==> src/rtl/div_sequencer.sv <==
// div_sequencer
//   Multi-cycle RV32M divide/remainder sequencer (DIV, DIVU, REM, REMU) for the
//   EX stage. A 32-iteration restoring divider works on operand magnitudes; the
//   sign correction and the RISC-V special cases (divide by zero, signed
//   overflow) are applied when the result register is loaded on entry to DONE.
//   stall_EX holds the F->EX and EX->WB registers until the result is ready.
//
// Optional build macro:
//   DIV_EARLY_OUT_EN - when defined, a zero divisor or the signed-overflow pair
//                      skips the iteration and goes IDLE -> DONE directly.
//
// Ports:
//   clk          in   clock, rising edge
//   rst_n        in   asynchronous active-low reset
//   start        in   EX holds a divide instruction
//   funct3       in   100 DIV, 101 DIVU, 110 REM, 111 REMU
//   op_a         in   dividend
//   op_b         in   divisor
//   kill         in   abort the operation in progress
//   stall_EX     out  hold the F->EX and EX->WB registers this cycle
//   result_valid out  one-cycle pulse, result is valid
//   result       out  registered quotient or remainder
module div_sequencer #(
  parameter int XLEN  = 32,
  parameter int CNT_W = 5
) (
  input  logic            clk,
  input  logic            rst_n,
  input  logic            start,
  input  logic [2:0]      funct3,
  input  logic [XLEN-1:0] op_a,
  input  logic [XLEN-1:0] op_b,
  input  logic            kill,
  output logic            stall_EX,
  output logic            result_valid,
  output logic [XLEN-1:0] result
);

`ifdef DIV_EARLY_OUT_EN
  localparam bit EARLY_OUT = 1'b1;
`else
  localparam bit EARLY_OUT = 1'b0;
`endif

  localparam logic [XLEN-1:0] SMIN = {1'b1, {(XLEN-1){1'b0}}};

  typedef enum logic [1:0] {
    IDLE = 2'd0,
    BUSY = 2'd1,
    DONE = 2'd2
  } state_t;

  state_t state, state_nxt;

  // Latched operation context
  logic [CNT_W-1:0] cnt;
  logic             is_rem;
  logic             neg_q;
  logic             neg_r;
  logic             div_zero;
  logic             sgn_ovf;
  logic [XLEN-1:0]  dividend;
  logic [XLEN-1:0]  divisor;
  logic [XLEN-1:0]  rem;
  logic [XLEN-1:0]  quo;

  // Control strobes from the FSM
  logic accept;
  logic early;
  logic iter_en;
  logic finish;

  // funct3[2] is implied by start; only the low bits select the operation
  logic f3_unused;
  assign f3_unused = funct3[2];

  // Operand decode in IDLE
  logic            is_signed_in;
  logic            dz_in;
  logic            ovf_in;
  logic [XLEN-1:0] mag_a;
  logic [XLEN-1:0] mag_b;

  // One restoring iteration
  logic [XLEN:0]          rem_sh;
  logic signed [XLEN+1:0] trial;
  logic                   q_bit;
  logic [XLEN-1:0]        rem_it;
  logic [XLEN-1:0]        quo_it;

  function automatic logic [XLEN-1:0] abs_val(input logic signed [XLEN-1:0] v);
    // The most negative value maps onto itself, which is its correct
    // unsigned magnitude.
    return v[XLEN-1] ? XLEN'(-v) : XLEN'(v);
  endfunction

  function automatic logic [XLEN-1:0] apply_sign(input logic [XLEN-1:0] mag,
                                                 input logic            neg);
    return neg ? (XLEN'(0) - mag) : mag;
  endfunction

  function automatic logic [XLEN-1:0] final_result(
    input logic            rem_op,
    input logic            dz,
    input logic            ovf,
    input logic            nq,
    input logic            nr,
    input logic [XLEN-1:0] q,
    input logic [XLEN-1:0] r,
    input logic [XLEN-1:0] a
  );
    if (dz)
      return rem_op ? a : '1;
    if (ovf)
      return rem_op ? '0 : SMIN;
    return rem_op ? apply_sign(r, nr) : apply_sign(q, nq);
  endfunction

  always_comb begin
    is_signed_in = ~funct3[0];
    dz_in        = (op_b == '0);
    ovf_in       = is_signed_in && (op_a == SMIN) && (op_b == '1);
    mag_a        = is_signed_in ? abs_val(op_a) : op_a;
    mag_b        = is_signed_in ? abs_val(op_b) : op_b;
  end

  // rem is always below divisor, so the shifted value needs one extra bit and
  // the trial subtraction one more for its sign.
  always_comb begin
    rem_sh = {rem, quo[XLEN-1]};
    trial  = $signed({1'b0, rem_sh}) - $signed({2'b00, divisor});
    q_bit  = ~trial[XLEN+1];
    rem_it = q_bit ? trial[XLEN-1:0] : rem_sh[XLEN-1:0];
    quo_it = {quo[XLEN-2:0], q_bit};
  end

  // FSM: state register
  always_ff @(posedge clk or negedge rst_n) begin
    if (!rst_n)
      state <= IDLE;
    else
      state <= state_nxt;
  end

  // FSM: next state and outputs
  always_comb begin
    state_nxt    = state;
    stall_EX     = 1'b0;
    result_valid = 1'b0;
    accept       = 1'b0;
    early        = 1'b0;
    iter_en      = 1'b0;
    finish       = 1'b0;
    case (state)
      IDLE: begin
        if (start && !kill) begin
          accept   = 1'b1;
          stall_EX = 1'b1;
          early    = EARLY_OUT && (dz_in || ovf_in);
          state_nxt = early ? DONE : BUSY;
        end
      end
      BUSY: begin
        if (kill) begin
          state_nxt = IDLE;
        end else begin
          stall_EX = 1'b1;
          iter_en  = 1'b1;
          if (cnt == '0) begin
            finish    = 1'b1;
            state_nxt = DONE;
          end
        end
      end
      DONE: begin
        // start is ignored here: the same instruction is still in EX
        result_valid = !kill;
        state_nxt    = IDLE;
      end
      default: state_nxt = IDLE;
    endcase
  end

  // Datapath registers
  always_ff @(posedge clk or negedge rst_n) begin
    if (!rst_n) begin
      cnt      <= '0;
      is_rem   <= 1'b0;
      neg_q    <= 1'b0;
      neg_r    <= 1'b0;
      div_zero <= 1'b0;
      sgn_ovf  <= 1'b0;
      dividend <= '0;
      divisor  <= '0;
      rem      <= '0;
      quo      <= '0;
      result   <= '0;
    end else begin
      if (accept) begin
        cnt      <= CNT_W'(XLEN - 1);
        is_rem   <= funct3[1];
        neg_q    <= is_signed_in && (op_a[XLEN-1] ^ op_b[XLEN-1]);
        neg_r    <= is_signed_in && op_a[XLEN-1];
        div_zero <= dz_in;
        sgn_ovf  <= ovf_in;
        dividend <= op_a;
        divisor  <= mag_b;
        rem      <= '0;
        quo      <= mag_a;
        if (early)
          result <= final_result(funct3[1], dz_in, ovf_in, 1'b0, 1'b0,
                                 '0, '0, op_a);
      end
      if (iter_en) begin
        rem <= rem_it;
        quo <= quo_it;
        if (cnt != '0)
          cnt <= cnt - 1'b1;
      end
      // Load the corrected result from the final iteration's values
      if (finish)
        result <= final_result(is_rem, div_zero, sgn_ovf, neg_q, neg_r,
                               quo_it, rem_it, dividend);
    end
  end

endmodule
==> config.mk <==
export PLATFORM = asap7
export DESIGN_NAME = div_sequencer
export DESIGN_NICKNAME = d
export VERILOG_FILES = /design/src/rtl/div_sequencer.sv
export SDC_FILE = /design/constraint.sdc
export NUM_CORES = 1
export LEC_CHECK = 0
export BUFFER_PORTS_ARGS = -buffer_cell BUFx2_ASAP7_75t_R
export CORE_AREA = 1 1 21.5 21.7
export CORNER = BC
export DETAILED_ROUTE_END_ITERATION = 8
export DIE_AREA = 0 0 22.5 22.7
export PLACE_DENSITY = 0.84
export SLEW_MARGIN = 25
export SYNTH_ARGS = -nofsm -noshare
export SYNTH_HDL_FRONTEND = slang
export SYNTH_SLANG_ARGS = --single-unit
==> constraint.sdc <==
# times in ps, capacitances in fF
create_clock -name clk -period 525 [get_ports clk]
set_clock_uncertainty 20 [all_clocks]
set_input_delay 52.5 -clock clk [delete_from_list [all_inputs] [get_ports clk]]
set_output_delay 52.5 -clock clk [all_outputs]
set_load 2 [all_outputs]
==> results.md <==
- Status: finished, final reports clean
- H-tree depth: 4
- DRC violations left: 0
- Global Route Usage Sum: between 10% and 20%
- Final setup viols: 0
- Final hold vios: 0
- Cell count of the worst reg-to-reg path: 13
- Setup CP Type: register to register
- Fin. max-slew vios: 0
- Crit-path max cell delay: 60 ps
- Mapped Cells: 1644
- FMAX: about 2100 MHz
- Vias: about 17k
- Antenna-violating nets left: 0
- Antenna diodes: 0
- Clk slew on worst S/H paths: approximately 15 ps
- Count of state elements after synthesis: roughly 170
- Hold path cells: 3
- Final min period: about 480 ps
- Pwr Total: approximately 3300 uW
- Fin crit share: 92.2%
- Adder-cell share of the synthesized area: 0.629%
- CTS tree: built
- Number of I/O port buffers: 103
- WP buf/inv: 1
- Setup_tns: 0 ps
- Max-cap violations: 0
- Via-to-Cell Ratio: just over 8
- Maximum clock insertion buffer count: 2
- Total Routed Length: ~5300 microns
- # rows: 76
- Drt first-iter violations: 497
- Finished Core Util: 58.7%
- Area of the multi-input gates: around 140 sq um
- Mapped Area: roughly 220 sq um
- Crit end category: register
- Arrival time worst endpoint: 515 ps
- Share of the synthesized area in the top cell type: roughly 30%
- Synth Flop Type: DFFASRHQNx1
- Instance count on the critical path: 13
- Maximum vdd drop: between 6 and 7 mV
- Pre-antenna DRT Iters: 4
- Worst flop-to-flop path startpoint: rem[24]
- Hold crit path type: primary input to register
- Leakage: 0.148 uW
- Grt ovf: 0
- Ys async rst share: between 90% and 100%
- Synth area leader: DFFASRHQNx1
- CTS Buf Count: 17
- Area Overhead vs Synth: 11.8%
- Most frequent cell on the critical path: AOI211x1
- Yosys warns: 1
- Core ar.: roughly 420 sq um
- Largest net degree at the start of global routing: between 60 and 70
- Slew @ Worst Pin: about 220 ps
- Global placement routability congestion: around 0.61
- Register area: roughly 65 sq um
- Die Height: 22.7 microns
- Area contributors post-synth: DFFASRHQNx1 30%, XNOR2x2 8.2%, AO21x1 7.9%, OA21x2 4.6%, OAI22x1 4.4%
- Top delay family on crit path: compound AO/OA/AOI/OAI gates
- Post-CTS setup buffers: 0
- XOR/XNOR share of the synthesized area: between 10 and 15%
- Post-DP HPWL: 4040 microns
- Share of cells above drive strength 1: roughly two fifths
- RSZ-0062 raised after global routing: no
- Slowest CP cell: DFFASRHQNx1
- Clock root buffer: BUFx4
- Die width: 22.5 microns
- Drt wl/cell: roughly 2.5 microns
- Post-cts resize count: 0
- Max-slew headroom: a little over 30%
- Initial Util: between 50 and 60%
- Crit path max fanout: 27
- Clock Sink Count: ~170
- Layout Cells excl Fill: ~2.1k
- Register area share after synthesis: 29.6%
- Crit path from: rem[24]
- Syn_area_per_cell: approximately 0.13 sq um
- Total die area: ~510 sq um
- Critical-path cell list: INVx1 > AND2x2 > MAJx2 > OA21x2 > AOI211x1 > OA21x2 > OA211x2 > AOI211x1 > AND5x1 > AND5x1 > AOI211x1 > AOI211x1 > AO21x1
- Hold Slack: ~2.9 ps
- Min-Delay Startpoint: op_b[18]
- First-pass GRT wire length: just over 8000 microns
- Fill cells: 1980
- Distinct cells, synth: just over 40
- P per Cell Area: around 14000 mW/mm^2
- Inst Count DP: between 1.5k and 2k
- Ports: between 100 and 150
- Vias in the first global route: roughly 15k
- Worst setup SP type: register
- Required time of the worst setup path: roughly 560 ps
- Fin nets: ~2.0k
- Compound-Gate Fraction of Synth Area: a little under a third
- Main combinational cell family by area after synthesis: compound AO/OA/AOI/OAI gates
- Clock Latency Late Sink: ~66 ps
- Post-synthesis simple-gate area fraction: between 20% and 30%
[synthesized netlist by cell type (8+ instances only)]
library cell  instances
OAI22x1              66
OR4x1                16
XNOR2x2             112
AND2x2              107
AOI21x1              38
AND5x1               21
AOI211x1             13
BUFx2               111
AND3x1               63
AO21x1              198
NOR2x1               39
INVx1               114
OA211x2              62
OAI21x1              30
OR3x1                57
OA21x2              100
NAND2x1              85
DFFASRHQNx1         172
AO31x2               19
AO221x1              10
AND4x1               40
MAJx2                 9
XOR2x2               53
OA31x2               13
AOI22x1               8
OR2x2                34
NOR3x1                8
[path summary, 6_finish.rpt]
path | endpoint | slack (ps)
setup / recovery | result[26] | 41
hold / removal | divisor[18] | 3
setup reg to reg | result[26] | 41
hold reg to reg | result[27] | 20
max in group asynchronous | quo[16] | 384
min in group asynchronous | divisor[13] | 6
[area by class of cell]
type                    instances  share of cell area (%)
multi-input cells            1244                    57.6
flip-flops and latches        172                    26.5
repair buffers                217                    6.65
tie cells                     172                    3.05
inverters                     114                    2.02
well taps                     152                    1.80
clock buffers                  21                    1.70
clock inverters                11                   0.716
[routing by layer]
| metal | up-vias | wire [microns] | GRT usage, % |
|---|---|---|---|
| M3 | 1465 | 2650 | 25.4 |
| M2 | 9611 | 1820 | 30.4 |
| M5 | 2 | 108 | 2.45 |
| M6 | 2 | 0 | 0 |
| M7 | - | 6 | 0.122 |
| M1 | 6298 | - | - |
| M4 | 104 | 731 | 2.43 |
[cells by family after synthesis]
| group | after synthesis |
|---|---|
| XOR/XNOR | 165 |
| AO/OA/AOI/OAI | 585 |
| flip-flops | 172 |
| other | 1 |
| buffers and inverters | 227 |
| adder cells (fa/ha/maj) | 10 |
| AND/OR/NAND/NOR | 484 |
[per-stage QoR]
stage	setup slack (ps)	cell area, sq um
after detailed placement	32.6	234
final	40.7	246
after floorplan	75.1	228
after global routing	30.1	246
after global placement	38.7	234
after CTS	49.6	246
[flip-flops by register name, summed over array words and instances, names as in the netlist, 2 cells and up]
register and flops:
dividend 32, rem 32, divisor 32, quo 32
result 32, state 2, cnt 5
[cell usage in the layout (no fill, tap or decap), types with 4 or more instances in the layout]
cell type      n
AO22x1         6
OR5x1          6
OA21x2       100
TIEHIx1      172
NOR3x1         8
AND2x2       107
MAJx2          9
AO32x1         6
OAI22x1       66
AND4x1        39
INVx1        114
BUFx6f         4
NAND2x1       84
NOR2x1        39
AND5x1        21
AO211x2        4
AO21x1       198
XNOR2x2      112
AOI22x1        8
OAI21x1       30
BUFx10        16
OA211x2       62
DFFASRHQNx1  172
INVx5          5
OA22x2         4
OR3x1         56
AO31x2        19
BUFx2        194
XOR2x2        53
OA31x2        13
AOI21x1       38
AOI211x1      13
AND3x1        63
BUFx3         19
AO221x1       10
NAND3x1        7
OR2x2         34
OR4x1         15
[repair_timing]
action | 4_1_cts | 5_1_grt
endpoints found under the setup margin | 0 | 0
hold buffers | 91 | 1
endpoints found under the hold margin | 131 | 1
[power breakdown]
group          switching, uW  internal (uW)  leakage (uW)  total (uW)
clock                    214            239       0.00486         453
sequential               198            554        0.0196         752
combinational           1070           1050         0.123        2120
total                   1480           1850         0.148        3330
[worst min-delay path, stage by stage]
cell,delay [ps]
BUFx2,12
XOR2x2,20
OA21x2,16
(Power assumes the default switching activity.)
